<file path="config.mk">
export PLATFORM = asap7
export DESIGN_NAME = mem_port_arbiter_flat
export DESIGN_NICKNAME = d
export VERILOG_FILES = /design/src/rtl/mem_port_arbiter_pkg.sv /design/src/rtl/mem_port_arbiter_if.sv /design/src/rtl/mem_port_arbiter_rr_pick2.sv /design/src/rtl/mem_port_arbiter.sv /design/src/flat_wrapper.sv
export SDC_FILE = /design/constraint.sdc
export NUM_CORES = 1
export LEC_CHECK = 0
export ABC_AREA = 1
export BUFFER_PORTS_ARGS = -buffer_cell BUFx2_ASAP7_75t_R
export CORE_UTILIZATION = 45
export CORNER = WC
export CTS_CLUSTER_DIAMETER = 30
export CTS_CLUSTER_SIZE = 12
export DETAILED_ROUTE_END_ITERATION = 10
export HOLD_SLACK_MARGIN = 3.0
export PLACE_DENSITY = 0.77
export SYNTH_ARGS = -nofsm -noshare
export SYNTH_HDL_FRONTEND = slang
export SYNTH_SLANG_ARGS = --single-unit
</file>
<file path="constraint.sdc">
# times in ps, capacitances in fF
create_clock -name clk -period 450 [get_ports clk]
set_input_delay 22.5 -clock clk [delete_from_list [all_inputs] [get_ports clk]]
set_output_delay 22.5 -clock clk [all_outputs]
set_load 5 [all_outputs]
</file>
<file path="src/rtl/mem_port_arbiter_pkg.sv">
// mem_arb_pkg: shared types and constants for the fetch/data memory port arbiter.
package mem_arb_pkg;
   typedef enum logic [1:0] {IDLE, ISSUE, WAIT, RESP} state_t;
   localparam logic OWNER_IF = 1'b0;
   localparam logic OWNER_DM = 1'b1;
   function automatic int cnt_width(input int lat);
      return $clog2(lat + 1);
   endfunction
endpackage

</file>
<file path="src/rtl/mem_port_arbiter_if.sv">
// mem_port_arbiter_if: fetch, data and memory-side signals of the shared memory port.
interface mem_port_arbiter_if #(parameter int ADDR_W = 32, parameter int DATA_W = 32);
   logic              if_req;
   logic [ADDR_W-1:0] if_addr;
   logic              if_ack;
   logic [DATA_W-1:0] if_rdata;
   logic              dm_req;
   logic              dm_we;
   logic [ADDR_W-1:0] dm_addr;
   logic [DATA_W-1:0] dm_wdata;
   logic              dm_ack;
   logic [DATA_W-1:0] dm_rdata;
   logic              mem_en;
   logic              mem_we;
   logic [ADDR_W-1:0] mem_addr;
   logic [DATA_W-1:0] mem_wdata;
   logic [DATA_W-1:0] mem_rdata;
   logic              busy;
   logic              owner;
   modport slave (
      input  if_req, if_addr, dm_req, dm_we, dm_addr, dm_wdata, mem_rdata,
      output if_ack, if_rdata, dm_ack, dm_rdata, mem_en, mem_we, mem_addr, mem_wdata, busy, owner
   );
   modport master (
      output if_req, if_addr, dm_req, dm_we, dm_addr, dm_wdata, mem_rdata,
      input  if_ack, if_rdata, dm_ack, dm_rdata, mem_en, mem_we, mem_addr, mem_wdata, busy, owner
   );
endinterface

</file>
<file path="src/rtl/mem_port_arbiter_rr_pick2.sv">
// rr_pick2: two-way round-robin picker; on a tie the requester that was not served last wins.
module rr_pick2
   import mem_arb_pkg::*;
(
   input  logic [1:0] req,
   input  logic       last_owner,
   output logic       grant_valid,
   output logic       grant_id
);
   always_comb begin
      grant_valid = |req;
      grant_id    = &req ? ~last_owner : req[OWNER_DM];
   end
endmodule

</file>
<file path="src/rtl/mem_port_arbiter.sv">
// mem_port_arbiter: serialises fetch and load/store accesses onto one single-port memory
// with round-robin fairness and a fixed MEM_LAT read latency.
module mem_port_arbiter
   import mem_arb_pkg::*;
#(
   parameter int ADDR_W  = 32,
   parameter int DATA_W  = 32,
   parameter int MEM_LAT = 1
) (
   input logic               clk,
   input logic               reset,
   mem_port_arbiter_if.slave bus
);
   localparam int CW = cnt_width(MEM_LAT);
   state_t            state_q, state_d;
   logic              owner_q, last_q, we_q;
   logic [ADDR_W-1:0] addr_q;
   logic [DATA_W-1:0] wdata_q, if_rdata_q, dm_rdata_q;
   logic [CW-1:0]     cnt_q;
   logic [1:0]        req;
   logic              gv, gid, last_wait;
   // The requester just acked in RESP is masked so the other side gets the next slot.
   assign req = state_q == IDLE ? {bus.dm_req, bus.if_req} :
                state_q == RESP ? (owner_q == OWNER_IF ? {bus.dm_req, 1'b0} : {1'b0, bus.if_req}) :
                2'b00;
   assign last_wait = state_q == WAIT && cnt_q == CW'(1);
   rr_pick2 u_pick (
      .req         (req),
      .last_owner  (last_q),
      .grant_valid (gv),
      .grant_id    (gid)
   );
   always_ff @(posedge clk or negedge reset)
      if (!reset) state_q <= IDLE;
      else        state_q <= state_d;
   always_comb begin
      state_d = state_q == ISSUE ? WAIT :
                state_q == WAIT  ? (last_wait ? RESP : WAIT) :
                gv ? ISSUE : IDLE;
   end
   always_comb begin
      bus.mem_en = state_q == ISSUE;
      bus.if_ack = state_q == RESP && owner_q == OWNER_IF;
      bus.dm_ack = state_q == RESP && owner_q == OWNER_DM;
      bus.busy   = state_q != IDLE;
   end
   always_ff @(posedge clk or negedge reset)
      if (!reset) begin
         owner_q    <= OWNER_IF;
         last_q     <= OWNER_DM;
         we_q       <= 1'b0;
         addr_q     <= '0;
         wdata_q    <= '0;
         cnt_q      <= '0;
         if_rdata_q <= '0;
         dm_rdata_q <= '0;
      end else begin
         if (gv) begin
            owner_q <= gid;
            addr_q  <= gid == OWNER_DM ? bus.dm_addr : bus.if_addr;
            we_q    <= gid == OWNER_DM && bus.dm_we;
            wdata_q <= gid == OWNER_DM ? bus.dm_wdata : wdata_q;
         end
         if (state_q == RESP) last_q <= owner_q;
         cnt_q <= state_q == ISSUE ? CW'(MEM_LAT) : state_q == WAIT ? cnt_q - CW'(1) : cnt_q;
         if (last_wait && !we_q && owner_q == OWNER_IF) if_rdata_q <= bus.mem_rdata;
         if (last_wait && !we_q && owner_q == OWNER_DM) dm_rdata_q <= bus.mem_rdata;
      end
   assign bus.mem_we    = we_q;
   assign bus.mem_addr  = addr_q;
   assign bus.mem_wdata = wdata_q;
   assign bus.if_rdata  = if_rdata_q;
   assign bus.dm_rdata  = dm_rdata_q;
   assign bus.owner     = owner_q;
endmodule

</file>
<file path="src/flat_wrapper.sv">
// flat-port wrapper written by rule: the top's interface ports become plain ports
module mem_port_arbiter_flat import mem_arb_pkg::*;
#(
   parameter int ADDR_W  = 32,
   parameter int DATA_W  = 32,
   parameter int MEM_LAT = 1
)
  (clk, reset, bus_if_req, bus_if_addr, bus_dm_req, bus_dm_we, bus_dm_addr, bus_dm_wdata, bus_mem_rdata, bus_if_ack, bus_if_rdata, bus_dm_ack, bus_dm_rdata, bus_mem_en, bus_mem_we, bus_mem_addr, bus_mem_wdata, bus_busy, bus_owner);
  mem_port_arbiter_if #(.ADDR_W(ADDR_W), .DATA_W(DATA_W)) bus_i ();
  input logic clk;
  input logic reset;
  input wire logic [$bits(bus_i.if_req)-1:0] bus_if_req;
  input wire logic [$bits(bus_i.if_addr)-1:0] bus_if_addr;
  input wire logic [$bits(bus_i.dm_req)-1:0] bus_dm_req;
  input wire logic [$bits(bus_i.dm_we)-1:0] bus_dm_we;
  input wire logic [$bits(bus_i.dm_addr)-1:0] bus_dm_addr;
  input wire logic [$bits(bus_i.dm_wdata)-1:0] bus_dm_wdata;
  input wire logic [$bits(bus_i.mem_rdata)-1:0] bus_mem_rdata;
  output wire logic [$bits(bus_i.if_ack)-1:0] bus_if_ack;
  output wire logic [$bits(bus_i.if_rdata)-1:0] bus_if_rdata;
  output wire logic [$bits(bus_i.dm_ack)-1:0] bus_dm_ack;
  output wire logic [$bits(bus_i.dm_rdata)-1:0] bus_dm_rdata;
  output wire logic [$bits(bus_i.mem_en)-1:0] bus_mem_en;
  output wire logic [$bits(bus_i.mem_we)-1:0] bus_mem_we;
  output wire logic [$bits(bus_i.mem_addr)-1:0] bus_mem_addr;
  output wire logic [$bits(bus_i.mem_wdata)-1:0] bus_mem_wdata;
  output wire logic [$bits(bus_i.busy)-1:0] bus_busy;
  output wire logic [$bits(bus_i.owner)-1:0] bus_owner;
  assign bus_i.if_req = bus_if_req;
  assign bus_i.if_addr = bus_if_addr;
  assign bus_i.dm_req = bus_dm_req;
  assign bus_i.dm_we = bus_dm_we;
  assign bus_i.dm_addr = bus_dm_addr;
  assign bus_i.dm_wdata = bus_dm_wdata;
  assign bus_i.mem_rdata = bus_mem_rdata;
  assign bus_if_ack = bus_i.if_ack;
  assign bus_if_rdata = bus_i.if_rdata;
  assign bus_dm_ack = bus_i.dm_ack;
  assign bus_dm_rdata = bus_i.dm_rdata;
  assign bus_mem_en = bus_i.mem_en;
  assign bus_mem_we = bus_i.mem_we;
  assign bus_mem_addr = bus_i.mem_addr;
  assign bus_mem_wdata = bus_i.mem_wdata;
  assign bus_busy = bus_i.busy;
  assign bus_owner = bus_i.owner;
  mem_port_arbiter #(.ADDR_W(ADDR_W), .DATA_W(DATA_W), .MEM_LAT(MEM_LAT)) u_core (.clk(clk), .reset(reset), .bus(bus_i));
endmodule
</file>
# Word-level counts from Yosys, hierarchy flattened
# Index checks and enable logic that the tools add are counted.
dict set report word_totals {
  output_inout_bits 134
  in_bits 133
  reg_bits 134
  wordCells 40
}
dict set report classes {
  n_reduce_logical 14
  add_sub_neg 1
  bitwise_logic 2
  n_eq_ne 3
  mux 11
}
# op count
set op_table {}
lappend op_table {{$mux 32} 1}
lappend op_table {{$mux 2} 5}
lappend op_table {{$logic_and 1x1->1} 7}
lappend op_table {{$mux 1} 5}
lappend op_table {{$eq 2x2->1 const B} 2}
lappend op_table {{$reduce_and 2->1} 2}
lappend op_table {{$reduce_bool 2->1} 2}
lappend op_table {{$eq 2x1->1 const B} 1}
lappend op_table {{$logic_not 2->1} 1}
lappend op_table {{$not 1->1} 2}
lappend op_table {{$reduce_or 2->1} 1}
lappend op_table {{$logic_not 1->1} 1}
lappend op_table {{$sub 1x1->1 const B} 1}

# Longest topological paths before layout
# Gate-level depths: netlist of run 1.
dict set report logic_depth {
  word_depth 7
  mapped_depth 10
  mapped_depth_nobuf 6
}

# Cells and area by module
# From an unflattened synthesis of run 1, not the netlist that was laid out.
dict set report hier_totals {
  hier_cells 695
  hier_area_um2 107.163
}
# module area_per_inst_um2 seq_area_each_um2 cells_each n_inst
set modules_own_cells {}
lappend modules_own_cells {mem_port_arbiter 106.901 50.797 692 1}
lappend modules_own_cells {rr_pick2 0.262 0.000 3 1}

# Least setup slack after synthesis of run 1
# Ideal clock, no wire load.
dict set report synth_timing {
  path_kind {register to register}
  from {reg u_core.owner_q, in the netlist u_core.bus.owner}
  to {reg u_core.addr_q[24], in the netlist u_core.bus.mem_addr[24]}
  t_required_ps 411.4
  synth_period_minus_slack_ps 422.5
  path_stages_with_launch 9
  setup_time_ps 38.6
  path_buffers 3
  arrival_ps 383.9
  path_slack_ps 27.5
  path_cell_list {DFFASRHQNx1 -> BUFx6f -> INVx5 -> NOR3x1 -> OAI21x1 -> BUFx6f -> BUFx4f -> NAND3x1 -> NAND3x1}
}
dict set report synth_via {
  elab_chain_cells 6
  elab_cells_between_ends 7
  classes_between {mux: 5; reduce/logical: 2}
}
# item line
set synth_lines {}
lappend synth_lines {{start: declaration} mem_port_arbiter.sv:16} ;# logic owner_q, last_q, we_q;
lappend synth_lines {{start signal: assignment} mem_port_arbiter.sv:59} ;# owner_q <= gid;
lappend synth_lines {{$mux 2 * (2 in a row)} mem_port_arbiter.sv:24} ;# state_q == RESP ? (owner_q == OWNER_IF ? {bus.dm_req, 1'b0} : {1'b0, bus.if_req}) :
lappend synth_lines {{$mux 2 *} mem_port_arbiter.sv:23} ;# assign req = state_q == IDLE ? {bus.dm_req, bus.if_req} :
lappend synth_lines {{$reduce_and 2->1} mem_port_arbiter_rr_pick2.sv:12} ;# grant_id = &req ? ~last_owner : req[OWNER_DM];
lappend synth_lines {{$mux 1} mem_port_arbiter_rr_pick2.sv:12}
lappend synth_lines {{$mux 32} mem_port_arbiter.sv:60} ;# addr_q <= gid == OWNER_DM ? bus.dm_addr : bus.if_addr;
lappend synth_lines {{end signal: assignment} mem_port_arbiter.sv:60}
lappend synth_lines {{end: declaration} mem_port_arbiter.sv:17} ;# logic [ADDR_W-1:0] addr_q;
# Every way passes the cells marked *; elsewhere a longest branch is shown, timed or not.
# A chain may end at the register's enable or synchronous reset.

# Final worst setup path of run 1
dict set report layout_timing {
  from {reg u_core.state_q[1]}
  to {reg u_core.dm_rdata_q[10], in the netlist u_core.bus.dm_rdata[10]}
}
dict set report layout_via {
  elab_chain_cells 4
}
# item line
set layout_lines {}
lappend layout_lines {{start: declaration} mem_port_arbiter.sv:15} ;# state_t state_q, state_d;
lappend layout_lines {{start signal: assignment} mem_port_arbiter.sv:35} ;# else state_q <= state_d;
lappend layout_lines {{$eq 2x2->1} mem_port_arbiter.sv:26} ;# assign last_wait = state_q == WAIT && cnt_q == CW'(1);
lappend layout_lines {{$logic_and 1x1->1} mem_port_arbiter.sv:26}
lappend layout_lines {{$logic_and 1x1->1 (2 in a row)} mem_port_arbiter.sv:67} ;# if (last_wait && !we_q && owner_q == OWNER_DM) dm_rdata_q <= bus.mem_rdata;
lappend layout_lines {{end signal: assignment} mem_port_arbiter.sv:67}
lappend layout_lines {{end: declaration} mem_port_arbiter.sv:18} ;# logic [DATA_W-1:0] wdata_q, if_rdata_q, dm_rdata_q;
# No other way between the ends.

==> results_dict.tcl, run 1 <==
set metrics [dict create \
    status "finished clean" \
    cts.sinks 134 \
    worst-path-stages 7 \
    power_frac_clock_pct 13.3 \
    crit_end "u_core.bus.dm_rdata[10]" \
    cellLeakagePower_nw 1629 \
    finalHoldViolations 0 \
    setup_viol 0 \
    finalPower_mw 2.076 \
    start_kind "register" \
    cts_root_buffer "BUFx4" \
    yosysTopAreaCellShare_pct 45.61 \
    yosysWarnings 1 \
    htreeDepth 4 \
    max_freq_mhz 2255 \
    cp_num_buf_inv 2 \
    syn_area_per_cell_um2 0.1456 \
    grt_max_degree 69 \
    fin_skew_ps 7.871 \
    worstSkewPairLatency_ps 121 \
    crit_type "reg2reg" \
    post-route-drc-count 0 \
    worstPathArrival_ps 552 \
    switchingPower_mw 1.003 \
    syn_to_final_growth_pct 55.39 \
    gp_congestion 0.5529 \
    slew_headroom_pct 42.37 \
    crit_fanout 32 \
    drt_iter0_drc 201 \
    ys.flop_type "DFFASRHQNx1" \
    cp_top_family "simple AND/OR/NAND/NOR gates" \
    drive_gt1_share_pct 46.62 \
    synth_top_area_cell "DFFASRHQNx1" \
    slew_violations 0 \
    reg2reg_depth 7 \
    synthTopCellsByCount "INVx1, DFFASRHQNx1, OAI21x1" \
    hold_path_class "in2reg" \
    grt_pass1_vias 8996 \
    grtUsageTotal_pct 10.61 \
    fin_crit_ps 443.4 \
    routedWlPerCell_um 1.868 \
    yosys.cell_count.top_type "INVx1" \
    nFillCells 1021 \
    fin_util_pct 71.80 \
    rrSetupSlack_ps 7 \
    initial_core_util_pct 46.21 \
    max_cap_violations 0 \
    die_y_um 17.73 \
    crit_path_top_delay_cell "DFFASRHQNx1" \
    syn_inst 765 \
    startpoint "u_core.state_q[1]" \
    synth-async-reset-ratio_pct 100.0 \
    seq_power_share_pct 26.3 \
    max_stage_delay_ps 122 \
    numCtsBuffers 17 \
    placed_cells 1259 \
    p_int_mw 1.071 \
    dieArea_um2 314.4 \
    core_area_um2 241.0 \
    grt_pass1_wl_um 4401 \
    overflow 0 \
    synth_seq_area_share_pct 45.61 \
    rows 57 \
    sw_frac_of_total_pct 48.34 \
    die-width_um 17.73 \
    hpwl_um 1837 \
    ir_drop_mv 5.625 \
    vias_per_cell 5.942 \
    top_usage_layer "M2" \
    synth_seq_cells 134 \
    boundaryPins 267 \
    pwr_density_cell_mw_per_mm2 12000 \
    p_comb_share_pct 60.4 \
    required_ps 559 \
    first_pass_iters 4 \
    gr-usage-m4_pct 3.987 \
    yosys-top-cells-area "DFFASRHQNx1, NAND3x1, OAI21x1, NAND2x1, INVx1" \
    grtUsagem3_pct 21.72 \
    rr_startpoint "u_core.state_q[1]" \
    cts.path.max_buffers 2 \
    synth_cell_types 24 \
    end_kind "register" \
    antennaDiodeCount 0 \
    clkSlewWorstSetupHoldPaths_ps 24 \
    gr-usage-m2_pct 23.28 \
    worstPathCellList "BUFx3 > OR3x1 > NOR2x2 > NAND2x2 > BUFx6f > NAND2x1 > OAI21x1" \
    cts_tree "built" \
    syn-cell-area_um2 111.4 \
    r2r_end "u_core.bus.dm_rdata[10]" \
    tns_ps 0 \
    routed-via-count 9982 \
    nets 1687 \
    postRouteAntennaNets 0 \
    final_cell_count_no_fill 1680 \
    min_period_over_period_pct 98.54 \
    wl_um 3138 \
    worstMarginPinSlew_ps 184.4 \
    port_buffers 266 \
]
## cells in the final DEF, fill, tap and decap left out, types with 2 or more instances in the layout
master,n
BUFx8,2
AND2x2,3
NOR2x2,2
AOI21x1,2
NAND2x2,2
BUFx10,18
NAND2x1,102
NOR3x1,33
INVx3,2
NOR2x1,2
INVx1,200
INVx5,3
BUFx6f,12
BUFx5,6
BUFx2,658
TIEHIx1,134
DFFASRHQNx1,134
BUFx3,7
BUFx4,2
OAI21x1,130
INVx6,2
NAND3x1,97
INVx4,3
OA21x2,2
## metal layers
| layer | routed length [um] | vias up |
|---|---|---|
| M5 | 141 | 0 |
| M4 | 355 | 135 |
| M7 | 0 | - |
| M6 | 0 | 0 |
| M3 | 1638 | 772 |
| M2 | 1002 | 5311 |
| M1 | - | 3764 |
## what timing repair did
item                                    CTS  global route
hold endpoints to repair                197            60
endpoints found under the setup margin    0            81
hold buffers                            260           126
setup buffers                             0             4
## area by class of cell
class / count / area, um^2 / share of cell area, %
Tie cell: 134 / 5.861 / 3.387
Tap cell: 114 / 3.324 / 1.921
Clock buffer: 20 / 3.951 / 2.283
Timing Repair Buffer: 686 / 51.57 / 29.80
Multi-Input combinational cell: 380 / 47.18 / 27.26
Inverter: 201 / 8.850 / 5.114
Clock inverter: 11 / 1.516 / 0.8762
Sequential cell: 134 / 50.80 / 29.35
## worst min-delay path, cell delays in order
cell and delay [ps]:
BUFx2 23, BUFx2 26, BUFx2 27, NAND2x1 16, BUFx2 26, OAI21x1 10
## flip-flops by register name (all words and copies together), names as in the netlist
register / flops
u_core.cnt_q: 1
u_core.bus.mem_wdata: 32
u_core.bus.mem_addr: 32
u_core.bus.if_rdata: 32
u_core.state_q: 2
u_core.bus.dm_rdata: 32
u_core.bus.owner: 1
u_core.last_q: 1
u_core.bus.mem_we: 1
## kinds of logic after synthesis
kind of cell / share of synthesized area, %
compound gates: 14.09
buf+inv: 12.03
other cells: 0.03928
xor+xnor: 0.2880
flops: 45.61
simple gates: 27.94
## power by group through the flow
stage               Combinational [mW]  Sequential (mW)  Clock, mW
global placement                  1.16            0.548          0
detailed placement                1.17            0.550          0
global route                      1.30            0.554      0.288
CTS                               1.22            0.545      0.278
finish                            1.25            0.547      0.276
floorplan                        0.936            0.540          0
## worst min-delay path by stage
stage,startpoint,to,slack (ps),depth (start not counted)
finish,bus_dm_wdata[31],u_core.bus.mem_wdata[31],6,6
global route,bus_dm_wdata[31],u_core.bus.mem_wdata[31],3,6
CTS,bus_mem_rdata[8],u_core.bus.dm_rdata[8],-61,3
detailed placement,bus_dm_wdata[6],u_core.bus.mem_wdata[6],60,3
global placement,bus_dm_wdata[9],u_core.bus.mem_wdata[9],60,3
floorplan,reset,u_core.last_q,-20,0
## per-stage QoR
stage                     hold slack (ps)  cell area [um^2]  setup WS, ps
after CTS                          -61.40             163.3         2.532
after global routing                2.974             173.1        -7.293
final                               6.230             173.1         6.571
after floorplan                    -20.34             117.2         27.54
after global placement              59.68             138.7         20.41
after detailed placement            60.27             138.7         13.11
Note: power is estimated with default switching activity, not from simulation.
==> run 2, diff against run 1 <==
==> constraint.sdc (replaced) <==
# times in ps, capacitances in fF
create_clock -name clk -period 450 [get_ports clk]
set_input_delay 22.5 -clock clk [delete_from_list [all_inputs] [get_ports clk]]
set_output_delay 22.5 -clock clk [all_outputs]
set_load 0.5 [all_outputs]
==> run 2 against run 1 <==
Net effect:
- clock skew is essentially flat
- combinational power shrank 20%
- register-to-register slack lost 5 ps
- clock power is essentially flat
- critical path type unchanged
==> results_dict.tcl, run 2 (synthesized netlist as in run 1, its figures left out) <==
set metrics [dict create \
    htreeDepth 4 \
    multi_input_area_um2 47.18 \
    die-width_um 17.73 \
    cellLeakagePower_nw 1630 \
    crit_type "reg2reg" \
    rsz0062_at_grt "true" \
    switchingPower_mw 0.7547 \
    port_buffers 266 \
    ir_drop_mv 5.387 \
    boundaryPins 267 \
    max_cap_violations 0 \
    pwr_density_cell_mw_per_mm2 10520 \
    hold_path_class "in2reg" \
    sw_frac_of_total_pct 41.43 \
    cts_root_buffer "BUFx4" \
    postRouteAntennaNets 0 \
    initial_core_util_pct 46.21 \
    worstPathArrival_ps 557 \
    nFillCells 1020 \
    clkSlewWorstSetupHoldPaths_ps 24 \
    worstMarginPinSlew_ps 188.7 \
    gp_congestion 0.5529 \
    tns_ps 0 \
    hpwl_um 1837 \
    worstSkewPairLatency_ps 121 \
    setup_viol 0 \
    first_pass_iters 4 \
    wl_m3_um 1635 \
    cts_tree "built" \
    cts.sinks 134 \
    power_frac_clock_pct 15.1 \
    cts.path.max_buffers 2 \
    crit_path_top_delay_cell "DFFASRHQNx1" \
    dieArea_um2 314.4 \
    p_int_mw 1.065 \
    final_area_um2 173.1 \
    start_kind "register" \
    drt_iter0_drc 204 \
    nets 1687 \
    seq_power_share_pct 30.0 \
    crit_fanout 32 \
    top_layer "M5" \
    grt_pass1_wl_um 4401 \
    wl_um 3138 \
    routedWlPerCell_um 1.868 \
    dpl_cell_area_um2 138.7 \
    rows 57 \
    die_y_um 17.73 \
    post-route-drc-count 0 \
    routed-via-count 9994 \
    finalHoldViolations 0 \
    final_cell_mix "BUFx2, INVx1, DFFASRHQNx1, TIEHIx1, OAI21x1" \
    vias_per_cell 5.949 \
    required_ps 559 \
    syn_to_final_growth_pct 55.42 \
    fin_util_pct 71.81 \
    grt_max_degree 69 \
    worstPathCellList "BUFx2 > OR3x1 > NOR2x2 > NAND2x2 > BUFx6f > NAND2x1 > OAI21x1" \
    regArea_um2 50.80 \
    status "finished clean" \
    grt_pass1_vias 8996 \
    mostFrequentLayoutCell "BUFx2" \
    max_freq_mhz 2229 \
    p_comb_share_pct 54.9 \
    fin_skew_ps 7.907 \
    overflow 0 \
    wl_m2_um 1003 \
    core_area_um2 241.0 \
    slew_violations 0 \
    finalPower_mw 1.822 \
    fin_crit_ps 448.7 \
    end_kind "register" \
    slew_headroom_pct 41.02 \
    antennaDiodeCount 0 \
    max_stage_delay_ps 121 \
    drive_gt1_share_pct 46.62 \
    wl_m4_um 358 \
    min_period_over_period_pct 99.71 \
    numCtsBuffers 17 \
    grtUsageTotal_pct 10.61 \
]
==> run 2: cell count changes in the layout (fill, tap and decap cells not counted) <==
| cell | change |
|---|---|
| BUFx6f | +1 |
| BUFx5 | -1 |
==> run 2: power by group through the flow <==
stage | clock network [mW] | registers (mW) | logic, mW
after floorplan | 0 | 0.540 | 0.686
after global placement | 0 | 0.548 | 0.903
after detailed placement | 0 | 0.550 | 0.912
after CTS | 0.278 | 0.545 | 0.962
after global routing | 0.288 | 0.554 | 1.05
final | 0.276 | 0.547 | 0.999
==> run 2: repair_timing <==
| item | in CTS | in global routing |
|---|---|---|
| setup buffers | 0 | 4 |
| hold buffers | 260 | 126 |
| setup endpoints to repair | 0 | 80 |
| hold endpoints to repair | 197 | 60 |
==> run 2: final cells by class <==
class                           instances  share of cell area (%)
Timing Repair Buffer                  686                   29.81
Sequential cell                       134                   29.35
Multi-Input combinational cell        380                   27.26
Inverter                              201                   5.113
Tie cell                              134                   3.386
Clock buffer                           20                   2.283
Tap cell                              114                   1.921
Clock inverter                         11                  0.8761
==> run 2: final timing paths <==
check	from	to	slack [ps]	depth (start not counted)
worst max register to register	u_core.state_q[1]	u_core.bus.dm_rdata[10]	1	7
worst min-delay path	bus_dm_wdata[31]	u_core.bus.mem_wdata[31]	6	6
max in group asynchronous	reset	u_core.last_q	309	5
worst min register to register	u_core.bus.mem_wdata[7]	u_core.bus.mem_wdata[7]	81	1
worst max-delay path	u_core.state_q[1]	u_core.bus.dm_rdata[10]	1	7
min in group asynchronous	reset	u_core.bus.if_rdata[26]	6	5
==> run 2: routing by layer <==
| metal | GRT usage (%) | up-vias |
|---|---|---|
| M1 | - | 3764 |
| M2 | 23.28 | 5311 |
| M3 | 21.72 | 784 |
| M4 | 3.987 | 135 |
| M5 | 2.937 | 0 |
| M6 | 0 | 0 |
| M7 | 0 | - |
==> run 2: critical path, delay by kind of cell (launching register included) <==
family / cells / cell delay, ps
AOI/OAI and AO/OA: 1 / 25
buffers and inverters: 2 / 104
DFF: 1 / 121
and+or+nand+nor: 4 / 167
==> run 2: per-stage QoR <==
stage                     hold WS (ps)  cells  worst slack (ps)
after detailed placement         60.27   1259             13.11
after global routing             2.974   1680            -13.81
after floorplan                 -20.34    898             38.28
final                            6.231   1680             1.300
after CTS                       -61.40   1550             2.532
after global placement           59.68   1259             20.41
==> run 3, diff against run 2 <==
Settings changed: BUFFER_PORTS_ARGS -buffer_cell BUFx2_ASAP7_75t_R to -buffer_cell BUFx4_ASAP7_75t_R, REMOVE_ABC_BUFFERS from default to 1.
==> run 3 against run 2 <==
Net effect:
- routed wire length fell by 3.1%
- critical path depth did not move
- hold slack barely moved
- clock power barely moved
- register-to-register slack improved by 5 ps
- sequential power barely moved
- cell count fell by 1.6%
==> results_dict.tcl, run 3 (synthesized netlist as in run 1, its figures left out) <==
set metrics [dict create \
    status "finished clean" \
    core_area_um2 241.0 \
    seq_power_share_pct 28.8 \
    slew_headroom_pct 43.50 \
    grt_max_degree 66 \
    worstMarginPinSlew_ps 180.8 \
    reg2reg_depth 7 \
    switchingPower_mw 0.7428 \
    fin_crit_ps 443.4 \
    first_pass_iters 4 \
    routedWlPerCell_um 1.840 \
    port_buffers 266 \
    die_y_um 17.73 \
    worstPathArrival_ps 529 \
    start_kind "register" \
    cts_tree "built" \
    clkSlewWorstSetupHoldPaths_ps 23 \
    placed_cells 1258 \
    wl_um 3041 \
    crit_path_top_delay_cell "DFFASRHQNx1" \
    setup_viol 0 \
    worst-path-stages 7 \
    fin_util_pct 74.13 \
    hpwl_um 1857 \
    worstPathCellList "BUFx3 > XNOR2x2 > NAND2x1 > BUFx6f > BUFx3 > NAND3x1 > NAND3x1" \
    cts.path.max_buffers 2 \
    ir_drop_mv 6.116 \
    nets 1659 \
    crit_type "reg2reg" \
    initial_core_util_pct 46.21 \
    end_kind "register" \
    final_cell_mix "BUFx2, BUFx4, INVx1" \
    grt_pass1_wl_um 4508 \
    max_stage_delay_ps 117 \
    overflow 0 \
    mostFrequentLayoutCell "BUFx2" \
    fin_skew_ps 7.103 \
    power_frac_clock_pct 14.5 \
    required_ps 536 \
    vias_per_cell 5.906 \
    max_cap_violations 0 \
    post-route-drc-count 0 \
    finalHoldViolations 0 \
    hold_path_class "in2reg" \
    min_period_over_period_pct 98.53 \
    crit_fanout 12 \
    slew_violations 0 \
    syn_to_final_growth_pct 60.43 \
    setup_ws_ps 6.622 \
    finalPower_mw 1.885 \
    pwr_density_cell_mw_per_mm2 10550 \
    drive_gt1_share_pct 45.61 \
    final_cell_count_no_fill 1653 \
    drt_iter0_drc 195 \
    cp_top_family "buffers and inverters" \
    rr_startpoint "u_core.state_q[0]" \
    p_int_mw 1.141 \
    grtUsageTotal_pct 10.89 \
    r2r_end "u_core.bus.mem_addr[24]" \
    worstSkewPairLatency_ps 122 \
    htreeDepth 4 \
    die-width_um 17.73 \
    rrSetupSlack_ps 7 \
    crit_end "u_core.bus.mem_addr[24]" \
    routed-via-count 9762 \
    postRouteAntennaNets 0 \
    antennaDiodeCount 0 \
    grt_pass1_vias 9017 \
    max_freq_mhz 2255 \
    dp_slack_ps 8.766 \
    cellLeakagePower_nw 1792 \
    boundaryPins 267 \
    sw_frac_of_total_pct 39.40 \
    dieArea_um2 314.4 \
    startpoint "u_core.state_q[0]" \
    cp_num_buf_inv 3 \
    cts.sinks 134 \
    p_comb_share_pct 56.7 \
    gp_congestion 0.5368 \
    numCtsBuffers 17 \
    rows 57 \
    cts_root_buffer "BUFx4" \
]
-- run 3: changes by cell type in the layout (fill, tap and decap cells not counted) --
| cell | before | now |
|---|---|---|
| BUFx2 | 658 | 368 |
| BUFx4 | 2 | 266 |
| BUFx12f | 1 | 0 |
| BUFx3 | 7 | 8 |
| BUFx8 | 2 | 1 |
| CKINVDCx5p33 | 1 | 2 |
| INVx3 | 2 | 3 |
| INVx4 | 3 | 2 |
| INVx6 | 2 | 1 |
| NOR2x1 | 2 | 3 |
| NOR2x2 | 2 | 1 |
-- run 3: layout make-up --
type	instances	area, um^2
Tap cell	114	3.324
Clock buffer	21	3.922
Timing Repair Buffer	658	57.08
Tie cell	134	5.861
Fill cell	967	62.34
Multi-Input combinational cell	380	47.12
Inverter	201	8.850
Clock inverter	11	1.706
Sequential cell	134	50.80
-- run 3: worst min-delay path by stage --
stage | start | endpoint | slack, ps | depth (start not counted)
6_report | bus_if_addr[23] | u_core.bus.mem_addr[23] | 6 | 6
5_1_grt | bus_if_addr[2] | u_core.bus.mem_addr[2] | 2 | 6
2_1_floorplan | reset | u_core.last_q | -20 | 0
3_5_place_dp | reset | u_core.bus.mem_wdata[21] | 70 | 1
4_1_cts | bus_if_addr[30] | u_core.bus.mem_addr[30] | -28 | 5
3_3_place_gp | reset | u_core.bus.mem_wdata[21] | 70 | 1
-- run 3: repair_timing --
action,4_1_cts,5_1_grt
setup endpoints to repair,0,54
setup buffers,0,3
hold buffers,259,101
hold endpoints to repair,195,65
-- run 3: tightest hold or removal path: stages --
cell	delay, ps
BUFx2	23
BUFx4	38
INVx1	16
NOR3x1	21
OAI21x1	15
NAND3x1	15
-- run 3: routing by layer --
| layer | routed length, um | vias up | global-route usage, % | part of all wire [%] |
|---|---|---|---|---|
| M3 | 1541 | 689 | 21.58 | 51 |
| M2 | 1016 | 5219 | 24.16 | 33 |
| M4 | 366 | 143 | 4.848 | 12 |
| M1 | - | 3709 | - | - |
| M6 | 0 | 0 | 0 | 0 |
| M5 | 117 | 2 | 2.937 | 3.8 |
| M7 | 0 | - | 0 | 0 |
-- run 3: through the flow --
step	TNS [ps]	area [um^2]	hold WS [ps]
floorplan	-50667	112.6	-20.34
global placement	0	146.4	69.62
detailed placement	0	146.4	70.11
CTS	0	171.0	-28.04
global route	-4.095	178.7	1.828
finish	0	178.7	6.267
-- run 3: power by group through the flow --
stage	Clock (mW)	Combinational, mW	Sequential, mW
floorplan	0	0.660	0.547
CTS	0.277	1.04	0.546
finish	0.273	1.07	0.544
global route	0.286	1.12	0.550
detailed placement	0	1.01	0.552
global placement	0	0.999	0.550
